$ cat config.mk
export PLATFORM = asap7
export DESIGN_NAME = pc_fetch_unit
export DESIGN_NICKNAME = d
export VERILOG_FILES = /design/src/rtl/cpu_pkg.sv /design/src/rtl/pc_fetch_unit_stat_counter.sv /design/src/rtl/pc_fetch_unit.sv
export SDC_FILE = /design/constraint.sdc
export NUM_CORES = 1
export LEC_CHECK = 0
export BUFFER_PORTS_ARGS = -buffer_cell BUFx2_ASAP7_75t_R
export CORE_MARGIN = 1
export CORE_UTILIZATION = 56
export CORNER = BC
export DETAILED_ROUTE_END_ITERATION = 7
export HOLD_SLACK_MARGIN = 2.0
export PLACE_DENSITY = 0.88
export SLEW_MARGIN = 20
export SYNTH_ARGS = -nofsm -noshare
export SYNTH_HDL_FRONTEND = slang
export SYNTH_SLANG_ARGS = --single-unit
$ cat constraint.sdc
# times in ps, capacitances in fF
create_clock -name clk -period 680 [get_ports clk]
set_clock_uncertainty 20 [all_clocks]
set_input_delay 102 -clock clk [delete_from_list [all_inputs] [get_ports clk]]
set_output_delay 102 -clock clk [all_outputs]
set_load 2 [all_outputs]
$ cat src/rtl/cpu_pkg.sv
// Shared constants and fetch-stage state encoding for the MIPS core.
package cpu_pkg;
  localparam int          XLEN         = 32;
  localparam logic [31:0] RESET_PC_DEF = 32'h0000_0000;

  typedef enum logic [1:0] {
    S_FETCH = 2'd0,
    S_HOLD  = 2'd1,
    S_HALT  = 2'd2
  } fetch_state_e;
endpackage

$ cat src/rtl/pc_fetch_unit_stat_counter.sv
// Free-running enable counter with async active-low clear; wraps modulo 2^W.
module stat_counter #(
  parameter int W = 32
) (
  input  logic         clk,
  input  logic         rst_n,
  input  logic         en,
  output logic [W-1:0] cnt
);
  logic [W-1:0] cnt_q, cnt_d;

  always_comb begin
    cnt_d = cnt_q;
    if (en) cnt_d = cnt_q + 1'b1;
  end

  always_ff @(posedge clk or negedge rst_n) begin
    if (!rst_n) cnt_q <= '0;
    else        cnt_q <= cnt_d;
  end

  assign cnt = cnt_q;
endmodule

$ cat src/rtl/pc_fetch_unit.sv
// PC register and instruction-fetch stage: fetch over req/ready, hold for decode,
// redirect on flush, stop on halt, and keep cycle/instruction statistics.
module pc_fetch_unit
  import cpu_pkg::*;
#(
  parameter logic [XLEN-1:0] RESET_PC = RESET_PC_DEF,
  parameter int              CNT_W    = 32
) (
  input  logic             clk,
  input  logic             rst_n,
  output logic [XLEN-1:0]  PC,
  input  logic [XLEN-1:0]  PC_next_clk,
  input  logic             stall,
  input  logic             flush,
  input  logic [XLEN-1:0]  flush_pc,
  input  logic             halt,
  output logic             imem_req,
  output logic [XLEN-1:0]  imem_addr,
  input  logic             imem_ready,
  input  logic [XLEN-1:0]  imem_rdata,
  output logic             instr_valid,
  output logic [XLEN-1:0]  instr_out,
  output logic             halted,
  output logic [CNT_W-1:0] cycle_cnt,
  output logic [CNT_W-1:0] instr_cnt
);
  fetch_state_e    state_q, state_d;
  logic [XLEN-1:0] pc_q, pc_d;
  logic [XLEN-1:0] instr_q, instr_d;
  logic            cyc_en, ins_en;

  always_comb begin
    state_d = state_q;
    pc_d    = pc_q;
    instr_d = instr_q;
    ins_en  = 1'b0;
    cyc_en  = (state_q != S_HALT);
    case (state_q)
      S_FETCH: begin
        // Flush beats a same-cycle response; the returned word is dropped.
        if (flush)           pc_d = flush_pc;
        else if (imem_ready) begin
          instr_d = imem_rdata;
          state_d = S_HOLD;
        end
      end
      S_HOLD: begin
        if (flush) begin
          pc_d    = flush_pc;
          state_d = S_FETCH;
        end else if (!stall) begin
          ins_en = 1'b1;
          if (halt) state_d = S_HALT;
          else begin
            pc_d    = PC_next_clk;
            state_d = S_FETCH;
          end
        end
      end
      S_HALT:  ;
      default: state_d = S_FETCH;
    endcase
  end

  always_ff @(posedge clk or negedge rst_n) begin
    if (!rst_n) begin
      state_q <= S_FETCH;
      pc_q    <= RESET_PC;
      instr_q <= '0;
    end else begin
      state_q <= state_d;
      pc_q    <= pc_d;
      instr_q <= instr_d;
    end
  end

  stat_counter #(.W(CNT_W)) u_cycle_cnt (
    .clk(clk), .rst_n(rst_n), .en(cyc_en), .cnt(cycle_cnt)
  );

  stat_counter #(.W(CNT_W)) u_instr_cnt (
    .clk(clk), .rst_n(rst_n), .en(ins_en), .cnt(instr_cnt)
  );

  // Request is masked while reset is held so imem never sees a stale fetch.
  assign imem_req    = rst_n && (state_q == S_FETCH);
  assign PC          = pc_q;
  assign imem_addr   = pc_q;
  assign instr_valid = (state_q == S_HOLD);
  assign instr_out   = instr_q;
  assign halted      = (state_q == S_HALT);
endmodule

# Yosys cells after proc, flatten, opt, wreduce, memory -nomap -nowiden

Cells that the tools add are included.

Flip-flop bits (word level): 130
Output and inout bits: 163
Logic and storage cells: 37
Bits of input ports: 102

Reductions and logical operators: 6
Add/sub/neg operators: 2
Equal/unequal tests: 8
Bitwise gates (word level): 2
Muxes and demuxes: 14

Operator list:

| operator                                            | number |
|---|---|
| two-way mux 32 bit                                  | 4 |
| adder 32 x 1 -> 32 bit, second input constant       | 2 |
| case mux 32 bit (2 select lines)                    | 1 |
| two-way mux 2 bit                                   | 5 |
| inequality test 2 bit, second input constant        | 4 |
| AND reduction 4 bit                                 | 2 |
| inequality test 3 bit, second input constant        | 2 |
| case mux 2 bit (3 select lines)                     | 1 |
| two-way mux 1 bit                                   | 3 |
| AND reduction 3 bit                                 | 1 |
| equality test 2 x 1 -> 1 bit, second input constant | 1 |
| equality test 2 bit, second input constant          | 1 |
| zero test 2 bit                                     | 1 |
| NOT 1 bit                                           | 2 |
| nonzero test 2 bit                                  | 1 |
| logical AND 1 bit                                   | 1 |

# Longest topological paths before layout

Gate-level depths: netlist (run 1).

Depth in word-level cells: 4
Gate-level depth with buffers: 7

# By module

From an unflattened synthesis (run 1), not the netlist that was laid out.

Cells, all modules: 741
Area total of the unflattened synthesis: 103.708 µm²

Modules (own cells, without submodules):

| module        | instances | sequential area each (µm²) | area each (µm²) | cells an instance |
|---|---|---|---|---|
| pc_fetch_unit | 1         | 25.019                     | 52.182          | 397 |
| stat_counter  | 2         | 12.131                     | 25.763          | 172 |

# Least setup slack after synthesis (run 1)

Ideal clock, no wire load.

Kind: input to register
Start point: input flush
End point: register u_instr_cnt.cnt_q[30] (netlist: u_instr_cnt.cnt[30])
Data required time: 645.3 ps
Stages: 6
Setup time: 14.7 ps
Setup slack: 387.4 ps
Data arrival time: 257.9 ps
Path buffers: 1
Cell sequence: OR2x2 > OR5x1 > BUFx3 > OR5x1 > OR5x1 > XNOR2x2

Cells in the longest elaborated chain, start to end: 2

RTL lines:

| what                 | RTL line                         | RTL |
|---|---|---|
| from (decl)          | pc_fetch_unit.sv:14              | `input logic flush,` |
| two-way mux 1 bit    | pc_fetch_unit.sv:48              | `if (flush) begin` |
| two-way mux 1 bit    | pc_fetch_unit.sv:38              | `case (state_q)` |
| to (signal assigned) | pc_fetch_unit_stat_counter.sv:19 | `else cnt_q <= cnt_d;` |
| to (decl)            | pc_fetch_unit_stat_counter.sv:10 | `logic [W-1:0] cnt_q, cnt_d;` |

No other way between the ends.
A chain may end at the register's enable or synchronous reset.

# Final worst setup path (run 1)

Start point: input rst_n
End point: output imem_req

Cells in the longest elaborated chain, start to end: 1

RTL lines:

| what              | RTL line            | RTL |
|---|---|---|
| from (decl)       | pc_fetch_unit.sv:10 | `input logic rst_n,` |
| logical AND 1 bit | pc_fetch_unit.sv:86 | `assign imem_req = rst_n && (state_q == S_FETCH);` |
| to (decl)         | pc_fetch_unit.sv:17 | `output logic imem_req,` |

No other way between the ends.

==> results of run 1 <==
[logic make-up (layout without fill, tap and decap cells)]
group           Yosys count  in the layout  synth area share
compound gates          120            120             0.133
flops                   130            130             0.505
xor+xnor                 47             47            0.0783
other cells               1            130          0.000448
simple gates            168            168             0.163
buf+inv                 227            465             0.121
[routing by layer]
layer / up-vias / track usage / part of all wire
M7: - / 0 / 0
M1: 2711 / - / -
M5: 0 / 0.0583 / 0.083
M3: 543 / 0.198 / 0.45
M6: 0 / 0 / 0
M4: 158 / 0.0648 / 0.16
M2: 3694 / 0.229 / 0.31
[stage by stage]
step | setup slack, ps | hold slack (ps) | instances | cell area (um2)
after global placement | 335 | 19.4 | 1123 | 121
after floorplan | 387 | 18.0 | 822 | 103
after detailed placement | 334 | 19.5 | 1123 | 121
after global routing | 321 | 21.1 | 1156 | 127
after CTS | 334 | 20.0 | 1154 | 126
final | 332 | 19.4 | 1156 | 127
[worst paths after layout]
kind | end | cells after the start | slack, ps | from
max in group asynchronous | instr_out[1] | 2 | 474 | rst_n
min in group asynchronous | u_instr_cnt.cnt[10] | 1 | 39 | rst_n
min | PC[22] | 1 | 19 | PC[22]
max | imem_req | 3 | 332 | rst_n
max reg2reg | PC[5] | 4 | 390 | state_q[1]
min reg2reg | PC[22] | 1 | 19 | PC[22]
[placed cells by master (no fill, tap or decap), types with 2 or more instances in the layout]
cell type,netlist,routed
OR4x1,22,22
OR3x4,2,2
NAND2x1,34,34
BUFx3,3,2
AOI21x1,36,36
XNOR2x2,40,40
TIEHIx1,1,130
OA21x2,9,9
XNOR2x1,7,7
INVx4,0,2
AO21x1,36,36
BUFx8,0,2
AND2x2,8,8
NOR3x1,4,4
INVx1,166,166
OR2x2,7,7
BUFx2,56,264
BUFx12,0,5
INVx3,0,4
OA211x2,32,32
BUFx10,0,18
OR5x1,15,15
NOR2x1,46,46
OR3x2,1,2
OR3x1,27,26
DFFASRHQNx1,130,130
OAI21x1,6,6
[synth_stat cells, types with 15 or more instances]
cell         instances  area [um2]
DFFASRHQNx1        130        49.3
OA211x2             32        3.73
OR4x1               22        2.25
NAND2x1             34        2.97
AOI21x1             36        4.20
BUFx2               56        4.08
OR3x1               27        2.36
INVx1              166        7.26
XNOR2x2             40        6.42
NOR2x1              46        4.02
AO21x1              36        3.15
OR5x1               15        1.75
[sequential cells by signal (all words and copies together), names as in the netlist]
register,count
state_q,2
u_instr_cnt.cnt,32
u_cycle_cnt.cnt,32
instr_out,32
PC,32
[layout make-up]
class                      count  area, um2
timing repair buffer         267       19.8
sequential                   130       49.3
inverter                     167       7.32
tie                          130       5.69
tap                           96       2.80
clock inverter                 6      0.467
multi-input combinational    335       36.5
clock buffer                  25       4.96
fill                         841       43.3
[critical path, cell delays in order]
cell	delay, ps
BUFx3	51
AND3x1	28
BUFx2	16
[power by group through the flow]
stage	combinational [mW]	sequential (mW)	clock [mW]
floorplan	0.220	0.355	0
global placement	0.309	0.365	0
detailed placement	0.312	0.366	0
CTS	0.313	0.361	0.326
global route	0.328	0.366	0.335
finish	0.313	0.362	0.323
==> qor.csv, run 1 <==
metric,value,unit
Clock Power Share,0.324,
Diodes inserted,0,
Synth Register Bits,130,
setup_tns,0,ps
# Post-CTS Setup Buffers,0,
GRT Util Overall,0.110,
via count,7106,
# resized after CTS,0,
DIE AREA,231,um2
Ys Warns,1,
pin count of the biggest net entering global routing,71,
Post-synth ARST share,1.00,
Pins Over Slew Limit,0,
routed wl M4,328,um
DRT iter0 DRCs,230,
M3 WL,923,um
synth unique cells,27,
final wirelength,2070,um
# DRC,0,
status,"complete, no violations",
Die W,15.2,um
Crit Path Class,input pin to primary output,
PD cells,7870,mW/mm2
Rel. slew slack,0.289,
Critical Path RT,558,ps
Synth Instances,693,
Max IR drop VDD,0.00254,V
CTS tree,built,
Power Internal,672,uW
initial core utilization,0.574,
H-tree depth,4,
LEAKAGE,60.8,nW
Post-CTS Hold Fix Bufs,0,
synthesized cell area,97.6,um2
global route overflow,0,
Seq pwr share,0.362,
clock root cell,BUFx4,
nets@finish,1150,
M2 wire length,640,um
Critical Path Fanout Max,70,
Combinational Power Share,0.314,
CTS Buf Count,17,
RSZ-0062 raised after global routing,false,
measured slew at the worst slew-check pin,227,ps
CP arrival,226,ps
worst hold-check path type,register to register,
Final Hold Violating Endpoints,0,
core box area,170,um2
total power,998,uW
max-cap viol count,0,
wire per inst,1.79,um
gpl congestion,0.602,
I/O Pins,265,
Setup crit start kind,input pin,
Period minus WS final,348,ps
number of vias per cell,6.15,
"Top FF cell, synth",DFFASRHQNx1,
Mean Syn Cell Area,0.141,um2
Psw,325,uW
Critical Path End Type,primary output,
fmax,2.88,GHz
worst skew pair latency,61,ps
Sinks on Clock Net,130,
First-pass DRT Iterations,4,
Die H,15.2,um
vias in the first global route,6987,
DRT antenna net count,0,
Tcrit/Tclk final,0.511,
post-synthesis sequential area ratio,0.505,
input/output buffers,264,
DP HPWL,1610,um
switch share,0.326,
maximum root-to-sink buffer count,2,
area growth from synthesis to layout,29.9,%
Clock Pin Slew Worst Setup and Hold Paths,11,ps
first-pass GRT wire length,3260,um
setup violators final,0,
layout cell share with drive strength beyond 1,0.378,
Core Rows,48,
final core occ,0.745,
Note: power is estimated with default switching activity, not from simulation.
==> run 2, diff against run 1 <==
ABC_AREA = 1   (was unset)
CORE_UTILIZATION = 54   (was 56)
PLACE_DENSITY = 0.83   (was 0.88)
clock period = 330 ps   (was 680 ps; I/O delays follow)
==> run 2 against run 1 <==
  * Routed wire length grew 40%
  * Global-route usage grew 1.8 points
  * Sequential share of layout area shrank 7.7 points
  * Worst setup slack lost 300 ps
  * Largest cell class is now multi-input combinational cells
==> qor.csv, run 2 <==
metric,value,unit,change
Clock Power Share,0.292,,-0.032
Hold Path Origin,flush_pc[23],,
Seq pwr share,0.318,,-0.044
area growth from synthesis to layout,38.2,%,
max-cap viol count,0,,unchanged
input/output buffers,264,,unchanged
Max IR drop VDD,0.00534,V,+110%
Critical Path End Type,primary output,,
gpl congestion,0.563,,-6.5%
CP max stage delay,60,ps,+8 ps
share of the synthesized area in the top cell type,0.432,,-0.0735
via count,9608,,+35%
Pins Over Slew Limit,0,,unchanged
layout cell share with drive strength beyond 1,0.415,,+0.0362
Top delay family on crit path,buffers and inverters,,
core box area,207,um2,+22%
pin count of the biggest net entering global routing,67,,-5.6%
FF-to-FF path depth,8,,+4
Synth Instances,850,,+23%
Post-CTS Hold Fix Bufs,188,,+188
clock root cell,BUFx4,,
CTS tree,built,,
DIE AREA,274,um2,+18%
Non-Filler Instances,1522,,+32%
M2 wire length,974,um,+52%
Critical Path RT,261,ps,-298 ps
Diodes inserted,0,,unchanged
worst hold stages,5,,+4
I/O Pins,265,,unchanged
wire per inst,1.90,um,+6.4%
# DRC,0,,unchanged
Final Hold Violating Endpoints,0,,unchanged
Critical Path Fanout Max,11,,-84%
Die H,16.5,um,+8.8%
first-pass GRT wire length,4550,um,+39%
Hold EP,PC[23],,
R2R Path Start,state_q[1],,
Synth area leaders,"DFFASRHQNx1 (43%), NOR2x1 (8.6%), NAND2x1 (6.8%), OAI21x1 (6.7%), XOR2x2 (6.3%)",,
LEAKAGE,76.6,nW,+26%
Setup crit start kind,register,,
Period minus WS final,294,ps,
Sinks on Clock Net,130,,unchanged
PD cells,13600,mW/mm2,+73%
synthesized cell area,114,um2,+17%
switch share,0.385,,+0.0589
maximum root-to-sink buffer count,2,,unchanged
M3 WL,1420,um,+54%
Tcrit/Tclk final,0.891,,
Psw,828,uW,+150%
# resized after CTS,0,,unchanged
"commonest cells after routing, fill and taps aside","BUFx2 (452), INVx1 (151), DFFASRHQNx1 (130), TIEHIx1 (130), NOR2x1 (112)",,
DP HPWL,2000,um,+24%
setup violators final,0,,unchanged
Post-DP Area,138,um2,+14%
H-tree depth,4,,unchanged
Power Internal,1.32,mW,+97%
Worst R2R Setup Slack,55,ps,-335 ps
Ys Warns,1,,unchanged
nets@finish,1505,,+31%
global route overflow,0,,unchanged
worst skew pair latency,63,ps,about the same
CTS Buf Count,17,,unchanged
RSZ-0062 raised after global routing,false,,
reg2reg end,PC[29],,
fmax,3.40,GHz,
Rel. slew slack,0.456,,+0.167
vias in the first global route,9108,,+30%
Crit Path Class,register to primary output,,
post-synthesis sequential area ratio,0.432,,-0.0735
most area-hungry cell type in the Yosys netlist,DFFASRHQNx1,,
Placed Cells,1301,,+16%
DRT iter0 DRCs,177,,-23%
Mean Syn Cell Area,0.134,um2,-4.6%
post-route cell area,158,um2,+25%
"Buf+Inv Stages, Crit Path",3,,+1
CP max-delay cell,DFFASRHQNx1,,
"commonest non-fill, non-tap cell in the layout",BUFx2,,
synth unique cells,27,,unchanged
Die W,16.5,um,+8.8%
routed wl M4,390,um,+19%
CP arrival,225,ps,about the same
measured slew at the worst slew-check pin,174,ps,-53.3 ps
final wirelength,2890,um,+40%
Core Rows,53,,+10%
# Post-CTS Setup Buffers,0,,unchanged
worst hold-check path type,input pin to register,,
crit-path cells,"INVx3, NAND2x1, INVx2, BUFx2",,
Synth Register Bits,130,,unchanged
Clock Pin Slew Worst Setup and Hold Paths,12,ps,+2 ps
setup_tns,0,ps,unchanged
Post-synth top cells,"INVx1 (151), DFFASRHQNx1 (130), NOR2x1 (112)",,
Combinational Power Share,0.389,,+0.075
initial core utilization,0.551,,-0.0223
"count leader, synth",INVx1,,
status,"complete, no violations",,
First-pass DRT Iterations,4,,unchanged
number of vias per cell,6.31,,+2.7%
"Top FF cell, synth",DFFASRHQNx1,,
DRT antenna net count,0,,unchanged
GRT Util Overall,0.128,,+0.0178
total power,2.15,mW,+120%
Post-synth ARST share,1.00,,unchanged
-- run 2: cells by family (layout without fill, tap and decap cells) --
kind of cell	count (synthesis)	after routing	share of synthesized area
AO/OA/AOI/OAI	154	154	0.139
XOR/XNOR	45	45	0.0632
buffers and inverters	214	651	0.105
flip-flops	130	130	0.432
other	1	130	0.000383
AND/OR/NAND/NOR	306	306	0.261
-- run 2: area by class of cell --
cell class | count | area [um2]
multi-input combinational | 505 | 52.8
sequential | 130 | 49.3
clock buffer | 18 | 3.60
fill | 966 | 49.2
inverter | 155 | 6.85
tap | 106 | 3.09
clock inverter | 14 | 2.27
tie | 130 | 5.69
timing repair buffer | 464 | 34.2
-- run 2: worst reg2reg max path, delay by kind of cell (launching register included) --
kind,cells,stage delay (ps)
buf+inv,3,75
compound gates,3,65
flops,1,60
simple gates,2,42
-- run 2: routing by layer --
layer	share of wire	GRT usage	vias to the layer above
M5	0.037	0.0389	0
M1	-	-	3552
M2	0.34	0.276	5097
M7	0	0	-
M6	0	0	0
M4	0.13	0.0497	135
M3	0.49	0.262	824
-- run 2: worst max-delay path by stage --
stage          cells after the start       start             endpoint  slack, ps
2_1_floorplan                      6  state_q[1]  u_instr_cnt.cnt[29]        117
4_1_cts                            3  state_q[0]               halted         33
5_1_grt                            4  state_q[1]               halted         25
3_3_place_gp                       8       flush  u_instr_cnt.cnt[17]         79
3_5_place_dp                       7  state_q[1]               PC[28]         77
6_report                           4  state_q[1]               halted         36
-- run 2: power groups by stage --
| stage | clock, mW | sequential [mW] | combinational, mW |
|---|---|---|---|
| final | 0.629 | 0.684 | 0.838 |
| after global routing | 0.652 | 0.689 | 0.872 |
| after CTS | 0.636 | 0.683 | 0.828 |
| after detailed placement | 0 | 0.693 | 0.750 |
| after global placement | 0 | 0.691 | 0.744 |
| after floorplan | 0 | 0.685 | 0.553 |
-- run 2: per-stage QoR --
step                setup WS (ps)  hold WS [ps]   util
floorplan                     117          12.6      -
global placement             79.1          23.3  0.667
detailed placement           77.3          25.6  0.667
CTS                          32.7          2.07  0.762
global route                 24.6          2.16  0.762
finish                       35.9          4.63  0.762
==> run 3, diff against run 2 <==
--- a/config.mk
+++ b/config.mk
@@ -14,4 +14,5 @@
 export HOLD_SLACK_MARGIN = 2.0
 export PLACE_DENSITY = 0.83
+export SKIP_LAST_GASP = 1
 export SLEW_MARGIN = 20
 export SYNTH_ARGS = -nofsm -noshare
==> constraint.sdc (replaced) <==
# times in ps, capacitances in fF
create_clock -name clk -period 330 [get_ports clk]
set_clock_uncertainty 20 [all_clocks]
set_input_delay 16.5 -clock clk [delete_from_list [all_inputs] [get_ports clk]]
set_output_delay 16.5 -clock clk [all_outputs]
set_load 2 [all_outputs]
==> run 3 against run 2 <==
  * Worst setup slack gained 12 ps
  * Hold slack worse by 1.0 ps
  * Highest routed layer unchanged
  * Largest power group unchanged
  * Core utilization is 6.2 points higher
  * Critical path type is now register to register
==> qor.csv, run 3 (same netlist as run 2, synthesis figures left out) <==
metric,value,unit,change
status,"complete, no violations",,
"commonest non-fill, non-tap cell in the layout",BUFx2,,
Core Rows,53,,unchanged
CP arrival,308,ps,+83 ps
setup violators final,0,,unchanged
DP HPWL,2000,um,about the same
DIE AREA,274,um2,unchanged
Diodes inserted,0,,unchanged
CTS tree,built,,
CP max-delay cell,DFFASRHQNx1,,
Power Internal,1.44,mW,+8.6%
First-pass DRT Iterations,4,,unchanged
fmax,3.55,GHz,+4.3%
Critical Path Most Common Cell,BUFx2,,
Critical Path Fanout Max,26,,+15
CTS Buf Count,17,,unchanged
RSZ-0062 raised after global routing,false,,
vias in the first global route,9419,,+3.4%
maximum root-to-sink buffer count,2,,unchanged
GRT Util Overall,0.137,,+0.00969
pin count of the biggest net entering global routing,66,,-1.5%
Die W,16.5,um,unchanged
worst hold-check path type,input pin to register,,
measured slew at the worst slew-check pin,100,ps,-73.6 ps
Max IR drop VDD,0.00518,V,-2.8%
# DRC,0,,unchanged
I/O Pins,265,,unchanged
Psw,869,uW,+5.0%
Post-DP Area,138,um2,-0.11%
LEAKAGE,85.1,nW,+11%
wire per inst,2.04,um,+7.3%
PD cells,13500,mW/mm2,-0.89%
Pins Over Slew Limit,0,,unchanged
Placed Cells,1300,,-0.077%
core box area,207,um2,unchanged
Clock Pin Slew Worst Setup and Hold Paths,14,ps,about the same
area growth from synthesis to layout,49.6,%,
Clock Power Share,0.285,,-0.007
crit path from,state_q[1],,
via count,10709,,+11%
reg2reg end,PC[2],,
Combinational Power Share,0.417,,+0.028
Critical Path RT,356,ps,+95 ps
Sinks on Clock Net,130,,unchanged
Rel. slew slack,0.686,,+0.230
clock root cell,BUFx4,,
setup_tns,0,ps,unchanged
Setup crit start kind,register,,
final wirelength,3470,um,+20%
# Post-CTS Setup Buffers,0,,unchanged
DRT antenna net count,0,,unchanged
FF-to-FF path depth,9,,+1
Final Hold Violating Endpoints,0,,unchanged
input/output buffers,264,,unchanged
crit-path cells,"NAND2x1, NOR2x1, INVx1, BUFx6f, OAI21x1, BUFx2, BUFx2, OAI21x1, BUFx2",,
nets@finish,1686,,+12%
CP max stage delay,60,ps,about the same
post-route cell area,171,um2,+8.2%
max-cap viol count,0,,unchanged
Crit Path Class,register to register,,
number of vias per cell,6.29,,-0.39%
"commonest cells after routing, fill and taps aside","BUFx2 (634), INVx1 (151), DFFASRHQNx1 (130), TIEHIx1 (130), NOR2x1 (112)",,
DRT iter0 DRCs,267,,+51%
R2R Path Start,state_q[1],,
layout cell share with drive strength beyond 1,0.481,,+0.0664
switch share,0.377,,-0.00805
fillers,835,,-14%
global route overflow,0,,unchanged
Period minus WS final,282,ps,-12.1 ps
gpl congestion,0.552,,-1.9%
Critical Path End Type,register,,
first-pass GRT wire length,4880,um,+7.2%
worst skew pair latency,63,ps,about the same
Tcrit/Tclk final,0.855,,-0.0366
Die H,16.5,um,unchanged
initial core utilization,0.551,,unchanged
worst setup path endpoint,PC[2],,
H-tree depth,4,,unchanged
Non-Filler Instances,1703,,+12%
Worst R2R Setup Slack,48,ps,-7 ps
Seq pwr share,0.298,,-0.020
-- run 3: changes by cell type in the layout (fill, tap and decap cells not counted) --
cell / previous run / this run
BUFx2: 452 / 634
BUFx12: 1 / 2
INVx3: 3 / 2
BUFx6f: 4 / 3
BUFx8: 0 / 2
CKINVDCx6p67: 2 / 0
-- run 3: final cells by class --
cell class                      instances  area, um2  share of cell area
Clock buffer                           21       4.18              0.0245
Clock inverter                         11       1.50             0.00879
Inverter                              155       6.85              0.0401
Multi-Input combinational cell        505       52.8               0.309
Sequential cell                       130       49.3               0.289
Tap cell                              106       3.09              0.0181
Tie cell                              130       5.69              0.0333
Timing Repair Buffer                  645       47.4               0.277
-- run 3: power groups by stage --
stage | sequential [mW] | combinational (mW) | clock [mW]
final | 0.687 | 0.961 | 0.658
after detailed placement | 0.692 | 0.750 | 0
after global placement | 0.690 | 0.743 | 0
after global routing | 0.691 | 0.993 | 0.678
after CTS | 0.682 | 0.893 | 0.658
after floorplan | 0.685 | 0.553 | 0
-- run 3: how the worst min path moves through the flow --
stage | from | to | cells after the start
final | imem_rdata[10] | instr_out[10] | 7
after CTS | flush | state_q[0] | 4
after detailed placement | rst_n | instr_out[1] | 1
after global placement | rst_n | instr_out[1] | 1
after global routing | imem_rdata[14] | instr_out[14] | 7
after floorplan | rst_n | PC[0] | 0
-- run 3: critical path: cells and delay by family (launching register included) --
family,cells,cell delay [ps]
compound gates,2,20
buf+inv,5,114
flops,1,60
simple gates,2,42
-- run 3: per-layer routing --
layer / track usage / wire [um] / up-vias
M1: - / - / 3914
M2: 0.302 / 1060 / 5624
M3: 0.283 / 1790 / 1040
M4: 0.0488 / 506 / 131
M5: 0.0401 / 119 / 0
M6: 0 / 0 / 0
M7: 0 / 0 / -
-- run 3: through the flow --
step           hold WS (ps)  total power, mW  setup slack [ps]   util
3_3_place_gp           8.45             1.43              85.2  0.667
5_1_grt                2.35             2.36              41.7  0.825
4_1_cts               -21.7             2.23              66.6  0.789
3_5_place_dp           8.88             1.44              80.4  0.667
2_1_floorplan         -20.4             1.24               117      -
6_report               3.60             2.31              47.9  0.825
-- run 3: what timing repair did --
item | 4_1_cts | 5_1_grt
hold endpoints to repair | 196 | 35
gates resized for setup | 0 | 0
hold buffers | 270 | 101
